**src/rtl/imem_dmem_arbiter_if.sv**
```systemverilog
`default_nettype none
// ============================================================================
//  Module   : imem_dmem_arbiter_if
//  Brief    : Requester and memory bus bundle shared by the IF/D arbiter.
//  Revision : 1.0 - initial release
// ============================================================================
interface imem_dmem_arbiter_if #(
    parameter int ADDR_WIDTH = 32,
    parameter int DATA_WIDTH = 32
);
    logic                  if_req;
    logic [ADDR_WIDTH-1:0] if_addr;
    logic                  if_gnt;
    logic                  if_rvalid;
    logic [DATA_WIDTH-1:0] if_rdata;

    logic                  d_req;
    logic                  d_we;
    logic [3:0]            d_be;
    logic [ADDR_WIDTH-1:0] d_addr;
    logic [DATA_WIDTH-1:0] d_wdata;
    logic                  d_gnt;
    logic                  d_rvalid;
    logic [DATA_WIDTH-1:0] d_rdata;

    logic                  mem_en;
    logic [3:0]            mem_we;
    logic [ADDR_WIDTH-1:0] mem_addr;
    logic [DATA_WIDTH-1:0] mem_wdata;
    logic [DATA_WIDTH-1:0] mem_rdata;

    // Arbiter side
    modport slave (
        input  if_req, if_addr,
        output if_gnt, if_rvalid, if_rdata,
        input  d_req, d_we, d_be, d_addr, d_wdata,
        output d_gnt, d_rvalid, d_rdata,
        output mem_en, mem_we, mem_addr, mem_wdata,
        input  mem_rdata
    );

    // Pipeline and memory side
    modport master (
        output if_req, if_addr,
        input  if_gnt, if_rvalid, if_rdata,
        output d_req, d_we, d_be, d_addr, d_wdata,
        input  d_gnt, d_rvalid, d_rdata,
        input  mem_en, mem_we, mem_addr, mem_wdata,
        output mem_rdata
    );
endinterface
`default_nettype wire

```
**src/rtl/imem_dmem_arbiter.sv**
```systemverilog
`default_nettype none
// ============================================================================
//  Module   : imem_dmem_arbiter
//  Brief    : Single-port memory arbiter, data-priority with IF starvation
//             guard. Optional fetch-stall counter: define ARB_STALL_CNT_EN.
//  Revision : 1.0 - initial release
// ============================================================================
module imem_dmem_arbiter #(
    parameter int ADDR_WIDTH   = 32,
    parameter int DATA_WIDTH   = 32,
    parameter int STARVE_LIMIT = 4
) (
    input  logic                clk,
    input  logic                rst,
    imem_dmem_arbiter_if.slave  bus
`ifdef ARB_STALL_CNT_EN
    ,
    output logic [31:0]         if_stall_cnt
`endif
);

    localparam logic [3:0] c_starve_limit = 4'(STARVE_LIMIT);

    logic                  r_resp_if;
    logic                  r_resp_d;
    logic                  r_resp_st;
    logic [3:0]            r_starve_cnt;

    logic                  w_starved;
    logic                  w_if_gnt;
    logic                  w_d_gnt;
    logic [ADDR_WIDTH-1:0] w_mem_addr;
    logic [DATA_WIDTH-1:0] w_mem_wdata;
    logic [3:0]            w_mem_we;

    // IF only wins a conflict once it has been denied STARVE_LIMIT times in a row
    assign w_starved = (r_starve_cnt == c_starve_limit);
    assign w_if_gnt  = ~rst & bus.if_req & (~bus.d_req | w_starved);
    assign w_d_gnt   = ~rst & bus.d_req  & ~(bus.if_req & w_starved);

    always_comb begin
        w_mem_addr  = bus.if_addr;
        w_mem_wdata = '0;
        w_mem_we    = 4'b0000;
        if (w_d_gnt) begin
            w_mem_addr  = bus.d_addr;
            w_mem_wdata = bus.d_wdata;
            if (bus.d_we) begin
                w_mem_we = bus.d_be;
            end
        end
    end

    assign bus.if_gnt    = w_if_gnt;
    assign bus.d_gnt     = w_d_gnt;
    assign bus.mem_en    = w_if_gnt | w_d_gnt;
    assign bus.mem_we    = w_mem_we;
    assign bus.mem_addr  = w_mem_addr;
    assign bus.mem_wdata = w_mem_wdata;

    always_ff @(posedge clk or posedge rst) begin
        if (rst) begin
            r_resp_if    <= 1'b0;
            r_resp_d     <= 1'b0;
            r_resp_st    <= 1'b0;
            r_starve_cnt <= 4'd0;
        end else begin
            r_resp_if <= w_if_gnt;
            r_resp_d  <= w_d_gnt;
            r_resp_st <= w_d_gnt & bus.d_we;
            if (~bus.if_req | w_if_gnt) begin
                r_starve_cnt <= 4'd0;
            end else if (!w_starved) begin
                r_starve_cnt <= r_starve_cnt + 4'd1;
            end
        end
    end

    // Memory read data lands one cycle after the grant; stores return zero
    assign bus.if_rvalid = r_resp_if;
    assign bus.d_rvalid  = r_resp_d;
    assign bus.if_rdata  = bus.mem_rdata;
    assign bus.d_rdata   = r_resp_st ? '0 : bus.mem_rdata;

`ifdef ARB_STALL_CNT_EN
    logic [31:0] r_stall_cnt;

    always_ff @(posedge clk or posedge rst) begin
        if (rst) begin
            r_stall_cnt <= 32'd0;
        end else if (bus.if_req & ~w_if_gnt & ~(&r_stall_cnt)) begin
            r_stall_cnt <= r_stall_cnt + 32'd1;
        end
    end

    assign if_stall_cnt = r_stall_cnt;
`endif

endmodule
`default_nettype wire

```
**src/flat_wrapper.sv**
```systemverilog
// flat-port wrapper written by rule: the top's interface ports become plain ports
module imem_dmem_arbiter_flat 
#(
    parameter int ADDR_WIDTH   = 32,
    parameter int DATA_WIDTH   = 32,
    parameter int STARVE_LIMIT = 4
)
  (clk, rst, bus_if_req, bus_if_addr, bus_if_gnt, bus_if_rvalid, bus_if_rdata, bus_d_req, bus_d_we, bus_d_be, bus_d_addr, bus_d_wdata, bus_d_gnt, bus_d_rvalid, bus_d_rdata, bus_mem_en, bus_mem_we, bus_mem_addr, bus_mem_wdata, bus_mem_rdata);
  imem_dmem_arbiter_if #(.ADDR_WIDTH(ADDR_WIDTH), .DATA_WIDTH(DATA_WIDTH)) bus_i ();
  input  logic clk;
  input  logic rst;
  input wire logic [$bits(bus_i.if_req)-1:0] bus_if_req;
  input wire logic [$bits(bus_i.if_addr)-1:0] bus_if_addr;
  output wire logic [$bits(bus_i.if_gnt)-1:0] bus_if_gnt;
  output wire logic [$bits(bus_i.if_rvalid)-1:0] bus_if_rvalid;
  output wire logic [$bits(bus_i.if_rdata)-1:0] bus_if_rdata;
  input wire logic [$bits(bus_i.d_req)-1:0] bus_d_req;
  input wire logic [$bits(bus_i.d_we)-1:0] bus_d_we;
  input wire logic [$bits(bus_i.d_be)-1:0] bus_d_be;
  input wire logic [$bits(bus_i.d_addr)-1:0] bus_d_addr;
  input wire logic [$bits(bus_i.d_wdata)-1:0] bus_d_wdata;
  output wire logic [$bits(bus_i.d_gnt)-1:0] bus_d_gnt;
  output wire logic [$bits(bus_i.d_rvalid)-1:0] bus_d_rvalid;
  output wire logic [$bits(bus_i.d_rdata)-1:0] bus_d_rdata;
  output wire logic [$bits(bus_i.mem_en)-1:0] bus_mem_en;
  output wire logic [$bits(bus_i.mem_we)-1:0] bus_mem_we;
  output wire logic [$bits(bus_i.mem_addr)-1:0] bus_mem_addr;
  output wire logic [$bits(bus_i.mem_wdata)-1:0] bus_mem_wdata;
  input wire logic [$bits(bus_i.mem_rdata)-1:0] bus_mem_rdata;
  assign bus_i.if_req = bus_if_req;
  assign bus_i.if_addr = bus_if_addr;
  assign bus_if_gnt = bus_i.if_gnt;
  assign bus_if_rvalid = bus_i.if_rvalid;
  assign bus_if_rdata = bus_i.if_rdata;
  assign bus_i.d_req = bus_d_req;
  assign bus_i.d_we = bus_d_we;
  assign bus_i.d_be = bus_d_be;
  assign bus_i.d_addr = bus_d_addr;
  assign bus_i.d_wdata = bus_d_wdata;
  assign bus_d_gnt = bus_i.d_gnt;
  assign bus_d_rvalid = bus_i.d_rvalid;
  assign bus_d_rdata = bus_i.d_rdata;
  assign bus_mem_en = bus_i.mem_en;
  assign bus_mem_we = bus_i.mem_we;
  assign bus_mem_addr = bus_i.mem_addr;
  assign bus_mem_wdata = bus_i.mem_wdata;
  assign bus_i.mem_rdata = bus_mem_rdata;
  imem_dmem_arbiter #(.ADDR_WIDTH(ADDR_WIDTH), .DATA_WIDTH(DATA_WIDTH), .STARVE_LIMIT(STARVE_LIMIT)) u_core (.clk(clk), .rst(rst), .bus(bus_i));
endmodule
```
**config.mk**
```make
export PLATFORM = asap7
export DESIGN_NAME = imem_dmem_arbiter_flat
export DESIGN_NICKNAME = d
export VERILOG_FILES = /design/src/rtl/imem_dmem_arbiter_if.sv /design/src/rtl/imem_dmem_arbiter.sv /design/src/flat_wrapper.sv
export SDC_FILE = /design/constraint.sdc
export NUM_CORES = 1
export LEC_CHECK = 0
export BUFFER_PORTS_ARGS = -buffer_cell BUFx2_ASAP7_75t_R
export CORE_ASPECT_RATIO = 2
export CORE_UTILIZATION = 30
export CORNER = WC
export CTS_CLUSTER_SIZE = 10
export DETAILED_ROUTE_END_ITERATION = 10
export GPL_TIMING_DRIVEN = 1
export PLACE_DENSITY = 0.74
export SETUP_SLACK_MARGIN = 40.0
export SLEW_MARGIN = 20
export SYNTH_ARGS = -nofsm -noshare
export SYNTH_HDL_FRONTEND = slang
export SYNTH_SLANG_ARGS = --single-unit
```
**constraint.sdc**
```tcl
# times in ps, capacitances in fF
create_clock -name clk -period 404 [get_ports clk]
set_input_delay 20.2 -clock clk [delete_from_list [all_inputs] [get_ports clk]]
set_output_delay 20.2 -clock clk [all_outputs]
set_load 1 [all_outputs]
```
==> metrics.csv, run 1 <==
metric;value;unit
outcome;finished, violations left;
failing checks;setup timing;
CTS Buffer Depth;2;
Slew HR;41.2;%
worst hold-check path type;primary input to flip-flop;
Max Cap Viol;0;
core box area;99.3;um2
Ys Warns;1;
Layout Cells excl Fill;636;
number of diodes;0;
CP max stage cell;DFFASRHQNx1;
DR iter-0 viols;102;
Tot GR Track Use;10.1;%
Routed WL per cell;2.10;um
routed wl M3;610;um
area share of the largest cell type after synthesis;19.2;%
RSZ-0062 raised after global routing;true;
TritonCTS buffer count;3;
Tightest Pin Transition;188;ps
via count;3944;
fmax;2370;MHz
Die ar.;149;um2
placed cell area;49.1;um2
Clock Skews;2.56;ps
Reg clk slew, reported paths;20;ps
Flop pwr share;9.1;%
internal power;85.8;uW
Critical Path Start Type;flip-flop;
post-route cell area;52.1;um2
CP Cell Sequence;NAND2x2 -> OR4x2 -> BUFx12f -> AO221x1 -> BUFx3;
most frequent cell after synthesis;AND2x2;
ratio of cells with drive above 1 in the final layout;76.5;%
largest net degree at the start of global routing;43;
Setup WS post-layout;-17.7;ps
Area Growth Syn to Fin;70.5;%
Placed Cells;625;
crit path max fanout;42;
Sw Ratio;32.2;%
synthesized area per cell;0.101;um2
# H-tree levels;1;
post-synthesis register bit count;7;
M2 wire length;395;um
Die Ht;16.3;um
Distinct cells, synth;22;
top_reg_cell synth;DFFASRHQNx1;
cell area after synthesis;30.6;um2
Setup crit end kind;primary output;
Post-synth top cells;AND2x2, AND3x1, BUFx2;
CTS root buf;BUFx4;
Remaining Overflow, GRT;0;
CTS Sinks;7;
ANT nets after route;0;
synth top area cells;AND2x2, AND3x1, AO221x1;
Placement Rows;52;
cell count after synthesis;302;
DRC violations left;0;
Synth area leader;AND2x2;
Final period util;104;%
I/O pins;274;
PortBufs;273;
Final Max Tran Viols;0;
asr flop ratio synth;100;%
maximum vdd drop;0.000643;V
Setup TNS;-724;ps
final net count;670;
leakage power;0.694;uW
CP Data Required Time;384;ps
Starting Density;30.8;%
vias in the first global route;3853;
Net Switching;41.0;uW
Max stage delay on crit path;100;ps
first-pass GRT wire length;1970;um
Clk Latency, worst-skew pair;66;ps
Die Span X;9.14;um
total power;128;uW
WS Path Type;flip-flop to primary output;
Hold Vio Cnt, Final;0;
CP arrival;402;ps
DRT Pass-1 Iters;4;
DR WL M4;190;um
FILL cells;569;
Final setup viols;62;
DP HPWL;1090;um
CTS tree;built;
clock share of power;19.2;%
RePlAce Congestion;0.619;
fin crit period;422;ps
PwrDens;2450;nW/um2
Via density;6.20;
Total Routed Length;1330;um
Gate power share;71.7;%
sequential area share after synthesis;8.68;%
## final timing paths
check                                            start                     end  slack [ps]  depth (start not counted)
worst min register to register  u_core.r_starve_cnt[3]    u_core.bus.if_rvalid         161                          2
max in group asynchronous                          rst  u_core.r_starve_cnt[0]         320                          3
worst max register to register  u_core.r_starve_cnt[0]        u_core.r_resp_st          73                          6
worst min-delay path                          bus_d_we        u_core.r_resp_st          12                          3
min in group asynchronous                          rst        u_core.r_resp_st          50                          3
worst max-delay path            u_core.r_starve_cnt[1]         bus_mem_addr[1]         -18                          5
## power by group through the flow
stage	clock [uW]	sequential [uW]	combinational [uW]
floorplan	0	12.0	48.4
global placement	0	11.8	85.4
detailed placement	0	11.9	86.2
CTS	24.8	11.6	90.6
global route	25.9	11.7	95.1
finish	24.5	11.6	91.4
## metal layers
metal  up-vias  GRT usage (%)  part of all wire (%)
M6           0              0                     0
M1        1498              -                     -
M2        1876           17.9                    30
M7           -              0                     0
M3         415           20.4                    46
M4         155           5.76                    14
M5           0           5.42                    10
## critical path, delay by kind of cell, from the launching register on
kind	cells	cell delay [ps]
buffers and inverters	2	72
AND/OR/NAND/NOR	2	103
AO/OA/AOI/OAI	1	52
flip-flops	1	100
## cells in the final DEF, fill, tap and decap left out, types with 3 or more instances in the layout
master,Yosys,final
AND2x2,67,66
AND3x1,65,65
AND4x1,5,4
AO221x1,32,32
BUFx12f,0,4
BUFx2,62,215
BUFx3,5,69
BUFx4,0,3
BUFx6f,5,4
DFFASRHQNx1,7,7
INVx1,6,6
OA211x2,4,4
OA21x2,33,33
TIEHIx1,1,7
## registers in the layout (all words and copies together), names as in the netlist
register,count
u_core.r_resp_st,1
u_core.r_starve_cnt,4
u_core.bus.if_rvalid,1
u_core.bus.d_rvalid,1
## area by class of cell
type | count | area, um2 | area share (%)
clock buffers | 4 | 0.510 | 0.980
inverters | 7 | 0.350 | 0.672
multi-input cells | 215 | 21.9 | 42.0
flip-flops and latches | 7 | 2.65 | 5.09
well taps | 104 | 3.03 | 5.82
tie cells | 7 | 0.306 | 0.588
repair buffers | 292 | 23.3 | 44.8
## cell families after synthesis
logic type | Yosys count | share of synthesized area (%)
other | 1 | 0.143
buffers and inverters | 79 | 19.8
flip-flops | 7 | 8.68
AND/OR/NAND/NOR | 141 | 40.9
AO/OA/AOI/OAI | 72 | 29.5
XOR/XNOR | 2 | 1.05
## metrics by stage
step / hold WS, ps / setup WS, ps / utilization (%)
after floorplan: 20.8 / 67.2 / -
after global placement: 57.9 / 50.4 / 49.4
after detailed placement: 57.5 / 41.8 / 49.4
after CTS: 10.5 / -17.2 / 51.7
after global routing: 11.2 / -29.7 / 52.5
final: 11.7 / -17.7 / 52.5
## what timing repair did
action | in CTS | in global routing
resized for setup | 68 | 19
pin swaps | 0 | 6
hold buffers | 1 | 0
hold endpoints to repair | 1 | 0
endpoints found under the setup margin | 70 | 70
cloned | 2 | 1
setup buffers | 2 | 1
(Power assumes the default switching activity.)
==> run 2: changes to the inputs <==
--- a/config.mk
+++ b/config.mk
@@ -12,7 +12,7 @@
 export CTS_CLUSTER_SIZE = 10
 export DETAILED_ROUTE_END_ITERATION = 10
 export GPL_TIMING_DRIVEN = 1
-export PLACE_DENSITY = 0.74
+export PLACE_DENSITY = 0.77
 export SETUP_SLACK_MARGIN = 40.0
 export SLEW_MARGIN = 20
 export SYNTH_ARGS = -nofsm -noshare
==> metrics.csv, run 2 (synthesis gave the netlist of run 1 again) <==
metric;value;unit;change
worst hold start;bus_d_we;;
most common cell after layout, fill and taps aside;BUFx2;;
DRC violations left;0;;unchanged
DRT Pass-1 Iters;4;;unchanged
Placement Rows;52;;unchanged
CTS tree;built;;
most frequent cells in the layout;BUFx2, BUFx3, AND2x2;;
GR peak layer;M3;;
ANT nets after route;0;;unchanged
final net count;675;;+0.75%
Die ar.;149;um2;unchanged
Max Cap Viol;0;;unchanged
Slew HR;41.9;%;+0.69 points
Die Span X;9.14;um;unchanged
Die Ht;16.3;um;unchanged
Gate power share;71.7;%;about the same
total power;129;uW;+0.96%
RePlAce Congestion;0.607;;-1.9%
CTS root buf;BUFx4;;
internal power;86.9;uW;+1.3%
Reg2Reg Depth;5;;-1
Setup WS post-layout;-17.8;ps;-0.0826 ps
crit path max fanout;42;;unchanged
Layout Cells excl Fill;641;;+0.79%
Flop pwr share;9.0;%;about the same
FF-to-FF End;u_core.r_starve_cnt[3];;
outcome;finished, violations left;;
Routed WL per cell;2.03;um;-3.1%
Net Switching;41.1;uW;+0.19%
CP arrival;402;ps;about the same
GRT M4 Usage;5.04;%;-0.73 points
hold path endpoint;u_core.r_resp_st;;
Setup crit end kind;primary output;;
number of diodes;0;;unchanged
leakage power;0.701;uW;+1.1%
WHS Path Cells;3;;unchanged
Critical Path Start Type;flip-flop;;
Reg clk slew, reported paths;21;ps;about the same
largest net degree at the start of global routing;43;;unchanged
placed cell area;49.2;um2;+0.18%
Biggest register;u_core.r_starve_cnt;;
Total Routed Length;1300;um;-2.3%
Final setup viols;61;;-1.6%
maximum vdd drop;0.000637;V;-0.94%
FILL cells;563;;-1.1%
Remaining Overflow, GRT;0;;unchanged
fin crit period;422;ps;+0.0826 ps
Clk Latency, worst-skew pair;66;ps;about the same
Placed Cells;626;;+0.16%
GR Layer Usage M2;17.2;%;-0.65 points
first-pass GRT wire length;1880;um;-4.8%
clock share of power;19.3;%;about the same
RSZ-0062 raised after global routing;true;;
DR iter-0 viols;104;;+2.0%
PortBufs;273;;unchanged
Tightest Pin Transition;186;ps;-2.22 ps
fmax;2370;MHz;about the same
grt M3 use;18.3;%;-2.1 points
WS Path Type;flip-flop to primary output;;
Via density;6.11;;-1.4%
reg2reg setup slack;54;ps;-19 ps
Clock Skews;2.72;ps;+0.158 ps
Area Growth Syn to Fin;71.8;%;
# H-tree levels;1;;unchanged
CTS Buffer Depth;2;;unchanged
Tot GR Track Use;9.65;%;-0.46 points
via count;3918;;-0.66%
I/O pins;274;;unchanged
Sw Ratio;31.9;%;-0.25 points
worst hold-check path type;primary input to flip-flop;;
TritonCTS buffer count;3;;unchanged
CTS Sinks;7;;unchanged
Starting Density;30.8;%;unchanged
CP Data Required Time;384;ps;about the same
PwrDens;2450;nW/um2;+0.15%
post-route cell area;52.5;um2;+0.81%
failing checks;setup timing;;
Layout Utilization;52.9;%;+0.43 points
Hold Vio Cnt, Final;0;;unchanged
core box area;99.3;um2;unchanged
Final period util;104;%;about the same
ratio of cells with drive above 1 in the final layout;76.7;%;+0.22 points
Final Max Tran Viols;0;;unchanged
Largest register FFs;4;;unchanged
DP HPWL;1070;um;-2.1%
Worst R2R Start;u_core.r_starve_cnt[0];;
vias in the first global route;3797;;-1.5%
Setup TNS;-726;ps;-1.94 ps
run 2: repair_timing:
action	4_1_cts	5_1_grt
hold buffers	1	0
gates cloned	1	2
pin swaps	0	12
setup buffers	2	5
hold endpoints to repair	1	0
gates resized for setup	68	24
setup endpoints to repair	70	70
run 2: worst max path at each step:
stage	cells after the start	slack, ps	endpoint	from
finish	5	-18	bus_mem_addr[7]	u_core.r_starve_cnt[1]
global route	5	-29	bus_mem_addr[10]	u_core.r_starve_cnt[0]
CTS	6	-19	bus_d_gnt	u_core.r_starve_cnt[1]
detailed placement	5	33	bus_mem_addr[9]	u_core.r_starve_cnt[0]
global placement	5	42	bus_mem_addr[6]	u_core.r_starve_cnt[0]
floorplan	4	67	bus_mem_addr[29]	u_core.r_starve_cnt[1]
run 2: power by group through the flow:
| stage | Sequential (uW) | Combinational [uW] | Clock, uW |
|---|---|---|---|
| after detailed placement | 11.9 | 86.1 | 0 |
| final | 11.6 | 92.3 | 24.9 |
| after global routing | 11.7 | 96.1 | 25.9 |
| after CTS | 11.7 | 90.5 | 25.3 |
| after global placement | 11.8 | 85.2 | 0 |
| after floorplan | 12.0 | 48.4 | 0 |
run 2: worst max-delay path, cell delays in order (launching register included):
cell,delay [ps]
DFFASRHQNx1,100
NAND2x2,20
OR4x2,83
BUFx12f,42
AO221x1,52
BUFx3,30
run 2: routing by layer:
metal  wire, um  share of wire (%)  up-vias
M4          156                 12      158
M5          162                 12        2
M6            0                  0        2
M1            -                  -     1508
M2          402                 31     1871
M7            0                  0        -
M3          581                 45      377
run 2: metrics by stage:
| stage | worst slack [ps] | hold WS (ps) |
|---|---|---|
| floorplan | 67.2 | 20.8 |
| global placement | 41.9 | 56.4 |
| detailed placement | 33.2 | 56.4 |
| CTS | -19.0 | 8.12 |
| global route | -28.6 | 9.98 |
| finish | -17.8 | 10.1 |
run 2: cell type report:
type                            instances  area, um2  share of cell area [%]
Clock buffer                            4      0.510                   0.972
Inverter                                7      0.350                   0.666
Tap cell                              104       3.03                    5.77
Timing Repair Buffer                  297       23.8                    45.3
Multi-Input combinational cell        215       21.9                    41.7
Sequential cell                         7       2.65                    5.05
Tie cell                                7      0.306                   0.583
==> run 3: changes to the inputs <==
--- a/config.mk
+++ b/config.mk
@@ -5,14 +5,15 @@
 export SDC_FILE = /design/constraint.sdc
 export NUM_CORES = 1
 export LEC_CHECK = 0
+export ABC_AREA = 1
 export BUFFER_PORTS_ARGS = -buffer_cell BUFx2_ASAP7_75t_R
 export CORE_ASPECT_RATIO = 2
-export CORE_UTILIZATION = 30
+export CORE_UTILIZATION = 35
 export CORNER = WC
-export CTS_CLUSTER_SIZE = 10
+export CTS_CLUSTER_SIZE = 30
 export DETAILED_ROUTE_END_ITERATION = 10
 export GPL_TIMING_DRIVEN = 1
-export PLACE_DENSITY = 0.77
+export PLACE_DENSITY = 0.9
 export SETUP_SLACK_MARGIN = 40.0
 export SLEW_MARGIN = 20
 export SYNTH_ARGS = -nofsm -noshare
==> metrics.csv, run 3 <==
metric;value;unit;change
total power;123;uW;-4.8%
RSZ-0062 raised after global routing;true;;
Die Span X;8.23;um;-10%
core box area;74.8;um2;-25%
WS Path Type;flip-flop to primary output;;
Post-synth top cells;AND2x2, NAND2x1, BUFx2;;
post-synthesis register bit count;7;;unchanged
post-synthesis compound-gate area fraction;16.7;%;-13 points
vias in the first global route;3492;;-8.0%
placed cell area;46.3;um2;-5.8%
DRT Pass-1 Iters;3;;-1
leakage power;0.694;uW;-1.1%
DR iter-0 viols;43;;-59%
fmax;2320;MHz;-2.3%
PortBufs;273;;unchanged
simple-gate portion of the synthesized area;54.1;%;+13 points
I/O pins;274;;unchanged
synth top area cells;AND2x2, NAND2x1, OAI21x1;;
post-route cell area;51.3;um2;-2.3%
Tot GR Track Use;11.7;%;+2.0 points
worst hold-check path type;primary input to flip-flop;;
Via density;5.58;;-8.7%
most frequent cells in the layout;BUFx2, AND2x2, NAND2x1;;
fin crit period;432;ps;+9.72 ps
Gate power share;75.8;%;+4.1 points
area share of the largest cell type after synthesis;20.6;%;+1.5 points
Setup crit end kind;primary output;;
Synth area leader;AND2x2;;
Final Max Tran Viols;0;;unchanged
M2 wire length;328;um;-18%
internal power;75.0;uW;-14%
number of diodes;0;;unchanged
Clk Latency, worst-skew pair;66;ps;about the same
reg2reg setup slack;68;ps;+15 ps
Remaining Overflow, GRT;0;;unchanged
# H-tree levels;1;;unchanged
most frequent cell after synthesis;AND2x2;;
sequential area share after synthesis;9.78;%;+1.1 points
failing checks;setup timing;;
PwrDens;2390;nW/um2;-2.5%
CTS root buf;BUFx4;;
via count;3398;;-13%
Placement Setup Slack;22.8;ps;-10.4 ps
Placement Rows;45;;-13%
Final period util;107;%;+2.4 points
Setup WS post-layout;-27.5;ps;-9.72 ps
Net Switching;46.9;uW;+14%
RePlAce Congestion;0.640;;+5.4%
CTS Buffer Depth;2;;unchanged
largest family of logic cells by synthesized area;simple AND/OR/NAND/NOR gates;;
Die ar.;119;um2;-20%
synthesized area per cell;0.104;um2;+2.7%
Sw Ratio;38.2;%;+6.3 points
XOR/XNOR Fraction of Synth Area;1.18;%;+0.13 points
Critical Path Start Type;flip-flop;;
Flop pwr share;9.3;%;+0.3 points
Die Ht;14.5;um;-11%
asr flop ratio synth;100;%;unchanged
Tightest Pin Transition;153;ps;-32.5 ps
largest net degree at the start of global routing;33;;-23%
Ys Warns;1;;unchanged
cell count after synthesis;261;;-14%
ANT nets after route;0;;unchanged
CTS tree;built;;
Max Cap Viol;0;;unchanged
cell area after synthesis;27.1;um2;-11%
maximum vdd drop;0.000565;V;-11%
crit path max fanout;8;;-81%
CP Data Required Time;384;ps;about the same
Biggest register;u_core.r_starve_cnt;;
Clock Skews;1.71;ps;-1.01 ps
CTS Sinks;7;;unchanged
Distinct cells, synth;21;;-4.5%
routed wl M3;560;um;-3.6%
Area Growth Syn to Fin;89.0;%;
outcome;finished, violations left;;
DRC violations left;0;;unchanged
Reg clk slew, reported paths;19;ps;-2 ps
Starting Density;36.3;%;+5.5 points
top_reg_cell synth;DFFASRHQNx1;;
Final setup viols;65;;+6.6%
Largest register FFs;4;;unchanged
Adder-Cell Fraction of Synth Area;0;%;unchanged
first-pass GRT wire length;1760;um;-6.2%
Hold Vio Cnt, Final;0;;unchanged
CP arrival;411;ps;+10 ps
Total Routed Length;1210;um;-7.5%
Routed WL per cell;1.98;um;-2.6%
ratio of cells with drive above 1 in the final layout;78.6;%;+1.9 points
DR WL M4;185;um;+19%
TritonCTS buffer count;3;;unchanged
final net count;657;;-2.7%
DP HPWL;959;um;-10%
most common cell after layout, fill and taps aside;BUFx2;;
clock share of power;14.9;%;-4.4 points
Slew HR;52.1;%;+10 points
[run 3: final timing paths]
| kind | startpoint | to | depth (start not counted) |
|---|---|---|---|
| max in group asynchronous | rst | u_core.r_resp_st | 3 |
| min in group asynchronous | rst | u_core.bus.d_rvalid | 3 |
| max reg2reg | u_core.r_starve_cnt[0] | u_core.r_starve_cnt[1] | 7 |
| min reg2reg | u_core.r_starve_cnt[0] | u_core.r_starve_cnt[0] | 3 |
| min | bus_if_req | u_core.r_starve_cnt[2] | 3 |
| max | u_core.r_starve_cnt[2] | bus_mem_addr[29] | 9 |
[run 3: layer usage]
metal  vias to the layer above  GRT usage, %  share of wire, %
M1                        1271             -                 -
M2                        1606          19.3                27
M3                         361          24.1                46
M4                         160          7.01                15
M6                           0             0                 0
M5                           0          6.98                11
M7                           -             0                 0
[run 3: metrics by stage]
step,utilization (%),TNS (ps),std cells,hold slack (ps)
finish,68.6,-1291,609,9.29
global route,68.6,-2175,609,11.3
CTS,67.0,-817,606,7.21
detailed placement,61.9,0,586,68.1
global placement,61.9,0,586,66.7
floorplan,-,0,267,23.1
[run 3: cells by family (layout without fill, tap and decap cells)]
logic type | after synthesis | after routing
AND/OR/NAND/NOR | 148 | 148
other | 1 | 7
buffers and inverters | 64 | 316
XOR/XNOR | 2 | 2
flip-flops | 7 | 7
AO/OA/AOI/OAI | 39 | 39
[run 3: cell type report]
| class | count | area, um2 |
|---|---|---|
| tap | 90 | 2.62 |
| timing repair buffer | 298 | 24.1 |
| inverter | 14 | 0.729 |
| fill | 344 | 23.5 |
| clock buffer | 4 | 0.379 |
| sequential | 7 | 2.65 |
| tie | 7 | 0.306 |
| multi-input combinational | 189 | 20.5 |
[run 3: timing repair]
| action | in CTS | in global routing |
|---|---|---|
| setup buffers | 9 | 3 |
| hold buffers | 1 | 0 |
| gates cloned | 6 | 0 |
| hold endpoints to repair | 7 | 0 |
| setup endpoints to repair | 69 | 69 |
| resized for setup | 67 | 22 |
| pin swaps | 12 | 13 |
[run 3: critical path: stages (launching register included)]
cell and delay (ps):
DFFASRHQNx1 102, INVx2 26, NAND2x2 17, NOR2x1 26
AOI21x1 23, BUFx6f 40, BUFx12f 36, NAND2x1 23
NAND2x1 17, BUFx3 29
[run 3: power by group through the flow]
stage / Clock (uW) / Combinational, uW / Sequential (uW)
floorplan: 0 / 42.9 / 11.9
global placement: 0 / 80.6 / 11.7
detailed placement: 0 / 81.7 / 11.7
CTS: 18.4 / 90.6 / 11.4
global route: 18.7 / 96.6 / 11.5
finish: 18.3 / 92.9 / 11.5
